$ cat config.mk
export PLATFORM = ihp-sg13g2
export DESIGN_NAME = fsm_step_ctrl
export DESIGN_NICKNAME = d
export VERILOG_FILES = /design/src/rtl/fsm_step_pkg.sv /design/src/rtl/btn_debounce.sv /design/src/rtl/fsm_step_ctrl.sv
export SDC_FILE = /design/constraint.sdc
export NUM_CORES = 1
export LEC_CHECK = 0
export ABC_AREA = 1
export BUFFER_PORTS_ARGS = -buffer_cell sg13g2_buf_2
export CAP_MARGIN = 20
export CORE_MARGIN = 24
export CORE_UTILIZATION = 59
export DETAILED_ROUTE_END_ITERATION = 10
export PLACE_DENSITY_LB_ADDON = 0.08
export SLEW_MARGIN = 25
export SYNTH_ARGS = -nofsm -noshare
export SYNTH_HDL_FRONTEND = slang
export SYNTH_HIERARCHICAL = 1
export SYNTH_SLANG_ARGS = --single-unit
export TNS_END_PERCENT = 10
$ cat constraint.sdc
create_clock -name clk -period 2 [get_ports clk]
set_input_delay 0 -clock clk [delete_from_list [all_inputs] [get_ports clk]]
set_output_delay 0 -clock clk [all_outputs]
set_load 0.05 [all_outputs]
$ cat src/rtl/fsm_step_pkg.sv
// fsm_step_pkg: shared types and default timing constants for the step sequencer
package fsm_step_pkg;
    typedef enum logic [1:0] {IDLE, LOAD, STEP, CAPTURE} ctrl_state_t;
    localparam int FSM_STATE_W         = 3;
    localparam int DEF_DEBOUNCE_CYCLES = 1_000_000;
    localparam int DEF_TICK_DIV        = 50_000_000;
endpackage

$ cat src/rtl/btn_debounce.sv
// btn_debounce: 2-FF synchroniser, stable-level filter and rising-edge pulse for one button
module btn_debounce
    import fsm_step_pkg::*;
#(
    parameter int CYCLES = DEF_DEBOUNCE_CYCLES
) (
    input  logic clk,
    input  logic reset,
    input  logic raw,
    output logic level,
    output logic rise
);
    localparam int CW = $clog2(CYCLES + 1);
    logic [1:0]    sync_q, sync_d;
    logic [CW-1:0] cnt_q, cnt_d;
    logic          level_q, level_d, rise_q, rise_d, settled;
    // accept the synchronised level once it has differed from the current one for CYCLES cycles
    always_comb begin
        sync_d  = {sync_q[0], raw};
        settled = (sync_q[1] != level_q) && (cnt_q == CW'(CYCLES - 1));
        cnt_d   = (sync_q[1] == level_q || settled) ? '0 : cnt_q + CW'(1);
        level_d = settled ? sync_q[1] : level_q;
        rise_d  = settled & sync_q[1];
    end
    // state registers, cleared by reset so no stale press survives it
    always_ff @(posedge clk) begin
        if (reset) begin
            sync_q  <= '0;
            cnt_q   <= '0;
            level_q <= 1'b0;
            rise_q  <= 1'b0;
        end else begin
            sync_q  <= sync_d;
            cnt_q   <= cnt_d;
            level_q <= level_d;
            rise_q  <= rise_d;
        end
    end
    assign level = level_q;
    assign rise  = rise_q;
endmodule

$ cat src/rtl/fsm_step_ctrl.sv
// fsm_step_ctrl: steps/preloads the board FSM from buttons or an auto tick and records its outputs
module fsm_step_ctrl
    import fsm_step_pkg::*;
#(
    parameter int DEBOUNCE_CYCLES = DEF_DEBOUNCE_CYCLES,
    parameter int TICK_DIV        = DEF_TICK_DIV,
    parameter int HIST_W          = 8,
    parameter int CNT_W           = 16
) (
    input  logic                   clk,
    input  logic                   reset,
    input  logic                   btn_step,
    input  logic                   btn_load,
    input  logic                   mode_auto,
    input  logic                   fsm_out,
    input  logic [FSM_STATE_W-1:0] fsm_state,
    output logic                   step_en,
    output logic                   fsm_load,
    output logic [HIST_W-1:0]      history,
    output logic [CNT_W-1:0]       step_count,
    output logic [FSM_STATE_W-1:0] last_state,
    output logic                   busy
);
    localparam int TW = $clog2(TICK_DIV);
    logic                   step_rise, load_rise, tick, step_req;
    logic [1:0]             mode_q, mode_d;
    logic [TW-1:0]          tick_q, tick_d;
    ctrl_state_t            state_q, state_d;
    logic [HIST_W-1:0]      hist_q, hist_d;
    logic [CNT_W-1:0]       cnt_q, cnt_d;
    logic [FSM_STATE_W-1:0] last_q, last_d;

    btn_debounce #(.CYCLES(DEBOUNCE_CYCLES)) u_step (
        .clk(clk), .reset(reset), .raw(btn_step), .level(), .rise(step_rise)
    );
    btn_debounce #(.CYCLES(DEBOUNCE_CYCLES)) u_load (
        .clk(clk), .reset(reset), .raw(btn_load), .level(), .rise(load_rise)
    );

    // mode sync, auto tick, sequencer transitions and capture; load wins over a same-cycle step
    always_comb begin
        mode_d   = {mode_q[0], mode_auto};
        tick     = mode_q[1] && (tick_q == TW'(TICK_DIV - 1));
        tick_d   = (!mode_q[1] || tick) ? '0 : tick_q + TW'(1);
        step_req = mode_q[1] ? tick : step_rise;
        state_d  = (state_q == IDLE) ? (load_rise ? LOAD : step_req ? STEP : IDLE)
                 : (state_q == STEP) ? CAPTURE : IDLE;
        hist_d   = (state_q == LOAD) ? '0
                 : (state_q == CAPTURE) ? {hist_q[HIST_W-2:0], fsm_out} : hist_q;
        cnt_d    = (state_q == LOAD) ? '0
                 : (state_q == CAPTURE && cnt_q != '1) ? cnt_q + CNT_W'(1) : cnt_q;
        last_d   = (state_q == LOAD) ? '0 : (state_q == CAPTURE) ? fsm_state : last_q;
    end

    // registers; reset aborts any step or load in flight
    always_ff @(posedge clk) begin
        if (reset) begin
            mode_q  <= '0;
            tick_q  <= '0;
            state_q <= IDLE;
            hist_q  <= '0;
            cnt_q   <= '0;
            last_q  <= '0;
        end else begin
            mode_q  <= mode_d;
            tick_q  <= tick_d;
            state_q <= state_d;
            hist_q  <= hist_d;
            cnt_q   <= cnt_d;
            last_q  <= last_d;
        end
    end

    assign step_en    = (state_q == STEP);
    assign fsm_load   = (state_q == LOAD);
    assign busy       = (state_q != IDLE);
    assign history    = hist_q;
    assign step_count = cnt_q;
    assign last_state = last_q;
endmodule

==> metrics.cfg, run 1 <==
[routing]
wl_metal4_um=293
wire_per_inst_um=17.9
viasPerCell=5.31
route.metal3.wl_mm=5.45
wl_metal2_mm=7.94
antenna_left=0
first_iter_violations=252
vias=4052
drt-pass1-iter-count=4
routed_wl_mm=13.7
top_layer_used=Metal4
drc=0

[placed_design]
place_congestion=0.481
portBuffers=38
dp_hpwl_mm=10.4
place_area_um2=10300

[power_and_ir_drop]
p_leak_nw=305
power.density_nw_per_um2=367
p_total_mw=4.01
irDropWorstVdd_mv=4.01

[final_layout]
post-route-cell-area_um2=10900
area_growth_pct=19.2
antenna_cells=0
layout-drive-gt1-share_pct=13.8
nFillCells=694
layout.nets=767

[floorplanning]
dieArea_um2=29800
die_h_um=173
io_pins=39
die_w_um=173
initial_core_util_pct=61.0
tapCellCount=0
std_cell_rows=32
coreArea_um2=15000

[flow_run]
maxCapViolations=0

[global_route]
grt_first_pass_wirelength_mm=22.8
grt_pass1_vias=4037
grt-ovfl-total=0
grt_max_degree=17
antenna_found_initial=0
grt_use_total_pct=6.52

[clock_network]
clk_pin_slew_ps=40
cts_max_level=4
cts_buffers=17
cts.path.max_buffers=2
cts_root_buf=buf_4
clock-sinks=105
cts_tree=done
clkLatencyLatePin_ps=340

[yosys]
synth_area_leaders=dfrbpq_1, nor2_1, nor3_1
synth_common_cells=dfrbpq_1, inv_1, nor2_1
synthDistinctLibCells=28
syn_inst=576
ys_seq_area_share_pct=56.1
yosys_most_used_dff=dfrbpq_1
synth-seq-cells=105
syn_avg_cell_area_um2=15.9
synth_area_um2=9170
yosysWarnings=5
synth_top_area_share_pct=56.1
yosysMostFrequentCell=dfrbpq_1
yosys.area.top_type=dfrbpq_1

[sta]
period_share_pct=95.6
fin_skew_ps=4.09
worstMarginPinSlew_ps=305
drv_fanout=1
hold_viol=0
max-slew-margin-rel_pct=87.8
setup_viol=0
finalSetupTns_ps=0
drv_slew=0
hold-worst-slack_ps=197
clock.fmax_mhz=523
period_needed_ps=1910

[status]
violations=fanout limit
status=finished with violations

[worst_setup_path]
crit_path_start=step_count[2]
worstReg2RegStart=step_count[2]
critPathKind=reg2reg
critical_path.max_fanout=8
cp.arrival_ps=2120
cp-end-kind=flip-flop
start_kind=flip-flop
worstPathRequired_ps=2210

[min_path]
min_from=reset
hold_path.class=in2reg

[what timing repair did]
action / CTS / global route
endpoints found under the setup margin: 0 / 5
hold buffers: 11 / 0
setup buffers: 0 / 3
resized for setup: 0 / 1
hold endpoints to repair: 15 / 0
[sequential cells by signal, summed over array words and instances, names as in the netlist, 3 cells and up]
signal,flops
step_count,16
history,8
last_state,3
tick_q,26
u_step/cnt_q,20
u_load/cnt_q,20
[where the power goes]
| group | total, mW | internal (mW) | switching, mW |
|---|---|---|---|
| sequential | 2.85 | 2.84 | 0.00220 |
| combinational | 0.0718 | 0.0249 | 0.0469 |
| clock | 1.10 | 0.614 | 0.481 |
[kinds of logic after synthesis]
group / count (synthesis) / share of synthesized area (%)
compound gates: 62 / 6.55
other cells: 3 / 0.237
simple gates: 292 / 29.0
buf+inv: 106 / 6.83
xor+xnor: 8 / 1.27
flops: 105 / 56.1
[path summary, 6_finish.rpt]
path,end,slack [ps],depth (start not counted)
hold reg to reg,mode_q[1],270,1
setup reg to reg,step_count[8],90,12
setup / recovery,step_count[8],90,12
hold / removal,mode_q[1],200,3
[cell type report]
class	count	area [um^2]	share of cell area (%)
Inverter	96	528	4.83
Clock inverter	7	38.1	0.349
Tie cell	105	762	6.97
Timing Repair Buffer	71	688	6.29
Multi-Input combinational cell	362	3380	30.9
Clock buffer	17	392	3.59
Sequential cell	105	5140	47.1
[placed cells by master (no fill, tap or decap), types with 6 or more instances in the layout]
cell type / instances
dfrbpq_1: 105
buf_2: 40
nor4_1: 6
nor2b_1: 13
a21oi_2: 7
nand2b_1: 8
inv_1: 100
dlygate4sd3_1: 11
nor2_1: 80
nor3_2: 18
nor3_1: 58
nor2_2: 6
nand2_2: 10
nand4_1: 20
xnor2_1: 6
nand2_1: 43
buf_8: 16
o21ai_1: 22
tiehi: 105
buf_1: 20
a21oi_1: 33
nand3_1: 18
[stage by stage]
step / util [%] / cells / worst slack [ps]
2_1_floorplan: - / 678 / 257
3_3_place_gp: 68.5 / 725 / 294
3_5_place_dp: 68.5 / 725 / 139
4_1_cts: 72.5 / 760 / 114
5_1_grt: 72.7 / 763 / -29.5
6_report: 72.7 / 763 / 88.8
[layer usage]
layer,global-route usage [%],up-vias
Metal1,-,2217
Metal2,17.1,1751
Metal3,9.80,84
Metal4,0,0
Metal5,0,-
[worst max-delay path: stages (launching register included)]
cell      delay, ps
dfrbpq_1        230
inv_1            70
nor3_2          160
nand4_1         230
nor3_2          150
nand3_1         190
nor3_2          150
nand3_1         150
buf_1           150
buf_2           130
nand2_1          50
nand2_1          60
a21oi_1          70
Note: power is estimated with default switching activity, not from simulation.
==> run 2, diff against run 1 <==
--- a/config.mk
+++ b/config.mk
@@ -8,8 +8,9 @@
 export ABC_AREA = 1
 export BUFFER_PORTS_ARGS = -buffer_cell sg13g2_buf_2
 export CAP_MARGIN = 20
-export CORE_MARGIN = 24
-export CORE_UTILIZATION = 59
+export CELL_PAD_IN_SITES_DETAIL_PLACEMENT = 1
+export CELL_PAD_IN_SITES_GLOBAL_PLACEMENT = 1
+export CORE_UTILIZATION = 48
 export DETAILED_ROUTE_END_ITERATION = 10
 export PLACE_DENSITY_LB_ADDON = 0.08
 export SLEW_MARGIN = 25
==> metrics.cfg, run 2 (synthesized netlist as in run 1, its figures left out) <==
[clock_network]
cts_root_buf=buf_4
clkLatencyLatePin_ps=340  ; about the same
cts.path.max_buffers=2  ; unchanged
cts_tree=done
clock-sinks=105  ; unchanged
clk_pin_slew_ps=40  ; about the same
cts_max_level=4  ; unchanged
cts_buffers=17  ; unchanged

[routing]
vias=4004  ; -1.2%
drc=0  ; unchanged
wl_metal2_mm=9.34  ; +18%
antenna_left=0  ; unchanged
route.metal3.wl_mm=5.91  ; +8.6%
wl_metal4_um=99  ; -66%
first_iter_violations=201  ; -20%
drt-pass1-iter-count=5  ; +1
wire_per_inst_um=20.0  ; +11%
viasPerCell=5.21  ; -1.8%
routed_wl_mm=15.4  ; +12%

[floorplanning]
die_h_um=173  ; +0.32%
io_pins=39  ; unchanged
initial_core_util_pct=48.9  ; -12 points
std_cell_rows=36  ; +13%
tapCellCount=0  ; unchanged
dieArea_um2=30000  ; +0.64%
coreArea_um2=18700  ; +25%
die_w_um=173  ; +0.32%

[worst_setup_path]
cp.arrival_ps=2140  ; +20 ps
critical_path.max_fanout=8  ; unchanged
reg2regPathDepth=13  ; +1
cp-end-kind=flip-flop
start_kind=flip-flop
critPathKind=reg2reg
worstPathRequired_ps=2230  ; +20 ps

[sta]
period_needed_ps=1910  ; +1.47 ps
fin_skew_ps=6.78  ; +2.69 ps
clock.fmax_mhz=523  ; about the same
drv_slew=0  ; unchanged
worstMarginPinSlew_ps=397  ; +91.6 ps
setup_viol=0  ; unchanged
max-slew-margin-rel_pct=84.2  ; -3.7 points
hold_viol=0  ; unchanged
period_share_pct=95.6  ; about the same
drv_fanout=1  ; unchanged

[global_route]
grt_pass1_vias=4263  ; +5.6%
grt-ovfl-total=0  ; unchanged
grt_max_degree=17  ; unchanged
antenna_found_initial=0  ; unchanged
grt_use_total_pct=7.22  ; +0.70 points
grt_first_pass_wirelength_mm=26.1  ; +15%

[power_and_ir_drop]
irDropWorstVdd_mv=7.97  ; +99%
power.density_nw_per_um2=367  ; -0.12%
p_leak_nw=450  ; +47%
p_total_mw=4.03  ; +0.32%

[final_layout]
area_growth_pct=19.7
reg.largest.list=tick_q: 26 flops, u_load/cnt_q: 20 flops, u_step/cnt_q: 20 flops
layout_common_cells=dfrbpq_1, tiehi, inv_1
regMostFlops=tick_q
largest_register_ffs=26  ; unchanged
layout-drive-gt1-share_pct=13.8  ; +0.041 points
antenna_cells=0  ; unchanged
layout.nets=772  ; +0.65%
final_core_util_pct=58.6  ; -14 points

[placed_design]
dp_hpwl_mm=11.6  ; +12%
portBuffers=38  ; unchanged
place_congestion=0.469  ; -2.5%

[min_path]
min_path_cells=4  ; +1
hold_path.class=in2reg

[status]
status=finished with violations
violations=fanout limit

[flow_run]
maxCapViolations=0  ; unchanged

[run 2: cell types whose count changed in the layout (fill, tap and decap cells not counted), sizes merged]
cell,previous run,this run
buf,77,83
dlygate4sd3,11,10
[run 2: final cells by class]
type,count,area (um^2)
clock inverters,7,38.1
multi-input cells,362,3380
fillers,1295,7770
repair buffers,76,737
tie cells,105,762
inverters,96,528
clock buffers,17,392
flip-flops and latches,105,5140
[run 2: what timing repair did]
action                     in CTS  in global routing
setup endpoints to repair       0                 13
hold buffers                   10                  0
setup buffers                   0                  9
resized for setup               0                  1
hold endpoints to repair       10                  0
[run 2: path summary, 6_finish.rpt]
path	slack [ps]	start	endpoint
setup / recovery	90	step_count[1]	step_count[3]
hold / removal	200	fsm_out	history[0]
setup reg to reg	90	step_count[1]	step_count[3]
hold reg to reg	270	u_step/sync_q[0]	u_step/sync_q[1]
[run 2: power by group]
part	switching [mW]	internal (mW)
sequential	0.00243	2.84
clock	0.496	0.615
combinational	0.0461	0.0234
total	0.544	3.48
[run 2: layer usage]
metal / up-vias / GRT usage [%] / share of wire, %
Metal1: 2241 / - / -
Metal2: 1737 / 19.7 / 61
Metal3: 26 / 10.3 / 39
Metal4: 0 / 0 / 0.64
Metal5: - / 0 / 0
[run 2: stage by stage]
| stage | cell area [um^2] | setup slack [ps] | hold WS [ps] | setup TNS [ps] | cells |
|---|---|---|---|---|---|
| after detailed placement | 10300 | 65.1 | 155 | 0 | 725 |
| after global routing | 11000 | -53.6 | 178 | -226 | 768 |
| after floorplan | 9910 | 257 | 52.7 | 0 | 678 |
| after CTS | 10900 | 40.3 | 187 | 0 | 759 |
| final | 11000 | 87.3 | 198 | 0 | 768 |
| after global placement | 10300 | 250 | 154 | 0 | 725 |
[run 2: worst max-delay path: stages, from the launching register on]
cell and delay [ps]:
dfrbpq_1 220, nand2_2 100, nor3_2 160, nand4_1 240
nor3_2 160, nand3_1 190, nor3_2 160, nand3_1 130
buf_4 110, nand2_2 90, buf_8 120, nand2_1 50
nand2_1 50, nor2_2 30
==> run 3, diff against run 2 <==
--- a/config.mk
+++ b/config.mk
@@ -6,12 +6,12 @@
 export NUM_CORES = 1
 export LEC_CHECK = 0
 export ABC_AREA = 1
-export BUFFER_PORTS_ARGS = -buffer_cell sg13g2_buf_2
 export CAP_MARGIN = 20
 export CELL_PAD_IN_SITES_DETAIL_PLACEMENT = 1
 export CELL_PAD_IN_SITES_GLOBAL_PLACEMENT = 1
-export CORE_UTILIZATION = 48
+export CORE_UTILIZATION = 45
 export DETAILED_ROUTE_END_ITERATION = 10
+export DONT_BUFFER_PORTS = 1
 export PLACE_DENSITY_LB_ADDON = 0.08
 export SLEW_MARGIN = 25
 export SYNTH_ARGS = -nofsm -noshare
==> metrics.cfg, run 3 (synthesized netlist as in run 1, its figures left out) <==
[worst_setup_path]
worst-path-buf-inv=2  ; unchanged
start_kind=flip-flop
slowest_stage=nand4_1
slowest_delay_ps=220  ; -20 ps
worstReg2RegStart=step_count[1]
cp-end-kind=flip-flop
crit_chain=nand2_2, nor3_2, nand4_1, nor3_2, nand3_1, nor3_2, nand3_1, buf_2, buf_1, nand3_1, nand2_1, nor2_1
worstPathRequired_ps=2170  ; -60 ps
critPathKind=reg2reg
cp.arrival_ps=2050  ; -90 ps
critical_path.max_fanout=8  ; unchanged
cpLargestDelayFamily=simple AND/OR/NAND/NOR gates
crit_path_start=step_count[1]

[routing]
wl_metal4_um=91  ; -8.1%
wl_metal2_mm=9.06  ; -3.0%
drc=0  ; unchanged
viasPerCell=5.33  ; +2.3%
wire_per_inst_um=20.5  ; +2.6%
drt-pass1-iter-count=4  ; -1
vias=3921  ; -2.1%
antenna_left=0  ; unchanged
route.metal3.wl_mm=5.92  ; +0.22%
routed_wl_mm=15.1  ; -1.8%
first_iter_violations=126  ; -37%

[clock_network]
cts_root_buf=buf_8
clkLatencyLatePin_ps=300  ; -40 ps
cts_tree=done
clock-sinks=105  ; unchanged
cts_buffers=17  ; unchanged
cts.path.max_buffers=2  ; unchanged
cts_max_level=4  ; unchanged
clk_pin_slew_ps=30  ; about the same

[floorplanning]
initial_core_util_pct=46.1  ; -2.8 points
die_w_um=178  ; +2.6%
die_h_um=178  ; +2.6%
coreArea_um2=19900  ; +6.0%
tapCellCount=0  ; unchanged
io_pins=39  ; unchanged
std_cell_rows=37  ; +2.8%
dieArea_um2=31600  ; +5.3%

[global_route]
grt_use_total_pct=6.73  ; -0.50 points
antenna_found_initial=0  ; unchanged
grt_pass1_vias=4168  ; -2.2%
grt_use_metal2_pct=18.1  ; -1.5 points
grt_max_degree=17  ; unchanged
use_metal3_pct=9.69  ; -0.65 points
grt_first_pass_wirelength_mm=24.9  ; -4.4%
busiest_layer=Metal2
use_metal4_pct=0  ; unchanged
grt-ovfl-total=0  ; unchanged

[status]
status=finished with violations
violations=fanout limit

[sta]
drv_slew=0  ; unchanged
period_needed_ps=1880  ; -36.2 ps
setup_viol=0  ; unchanged
hold_viol=0  ; unchanged
period_share_pct=93.8  ; -1.8 points
clock.fmax_mhz=533  ; +1.9%
layout_setup_ws_ps=124  ; +36.2 ps
worstMarginPinSlew_ps=494  ; +96.6 ps
fin_skew_ps=3.82  ; -2.96 ps
rsz0062_at_grt=yes
max-slew-margin-rel_pct=80.3  ; -3.9 points
drv_fanout=1  ; unchanged

[power_and_ir_drop]
p_total_mw=4.73  ; +18%
power.share.switching_pct=13.9  ; +0.38 points
combPwrFrac_pct=1.3  ; -0.4 points
power_frac_seq_pct=60.3  ; -10 points
irDropWorstVdd_mv=3.45  ; -57%
p_leak_nw=531  ; +18%
p_sw_uw=658  ; +21%
pwr-share-clk_pct=38.4  ; +11 points
p_int_mw=4.07  ; +17%
power.density_nw_per_um2=430  ; +17%

[placed_design]
dp_hpwl_mm=11.5  ; -0.93%
portBuffers=0  ; -100%
place_ws_ps=107  ; +42.2 ps
dpl.cell_count=696  ; -4.0%
place_congestion=0.458  ; -2.3%

[final_layout]
area_growth_pct=19.9
layout.area.seq_um2=5140  ; unchanged
regMostFlops=tick_q
largest_register_ffs=26  ; unchanged
nFillCells=1343  ; +3.7%
layout.nets=739  ; -4.3%
reg.largest.list=tick_q: 26 flops, u_load/cnt_q: 20 flops, u_step/cnt_q: 20 flops
layout_common_cells=dfrbpq_1, tiehi, inv_1
multi_input_area_um2=3380  ; unchanged
antenna_cells=0  ; unchanged
fin_cells=735  ; -4.3%
layout-drive-gt1-share_pct=9.25  ; -4.6 points

[min_path]
hold_path.class=in2reg
min_from=btn_step

[flow_run]
maxCapViolations=0  ; unchanged

## run 3: final cells by class
type	instances	area share, %
Clock buffer	17	6.82
Clock inverter	7	0.347
Inverter	96	4.80
Tie cell	105	6.93
Sequential cell	105	46.8
Timing Repair Buffer	43	3.60
Multi-Input combinational cell	362	30.7
## run 3: layer usage
metal | vias to the layer above | part of all wire (%)
Metal4 | 0 | 0.60
Metal2 | 1723 | 60
Metal1 | 2170 | -
Metal5 | - | 0
Metal3 | 28 | 39
## run 3: what timing repair did
item,4_1_cts,5_1_grt
hold buffers,8,0
setup endpoints to repair,0,12
gates resized for setup,0,3
setup buffers,0,5
endpoints found under the hold margin,33,0
## run 3: final timing paths
check / endpoint / slack, ps / cells after the start
setup / recovery: step_count[7] / 120 / 12
hold / removal: u_step/sync_q[0] / 160 / 2
setup reg to reg: step_count[7] / 120 / 12
hold reg to reg: u_load/sync_q[1] / 260 / 1
## run 3: stage by stage
step	cell area [um^2]	hold slack, ps	utilization [%]	setup TNS (ps)
floorplan	9910	52.7	-	0
global placement	10000	62.6	50.4	0
detailed placement	10000	64.1	50.4	0
CTS	10900	144	55.0	0
global route	11000	150	55.3	-205
finish	11000	162	55.3	0
## run 3: power groups by stage
stage	clock, mW	combinational [mW]	sequential [mW]
floorplan	0	0.0391	2.88
global placement	0	0.0451	2.88
detailed placement	0	0.0463	2.88
CTS	1.87	0.0587	2.85
global route	1.94	0.0726	2.85
finish	1.82	0.0624	2.85
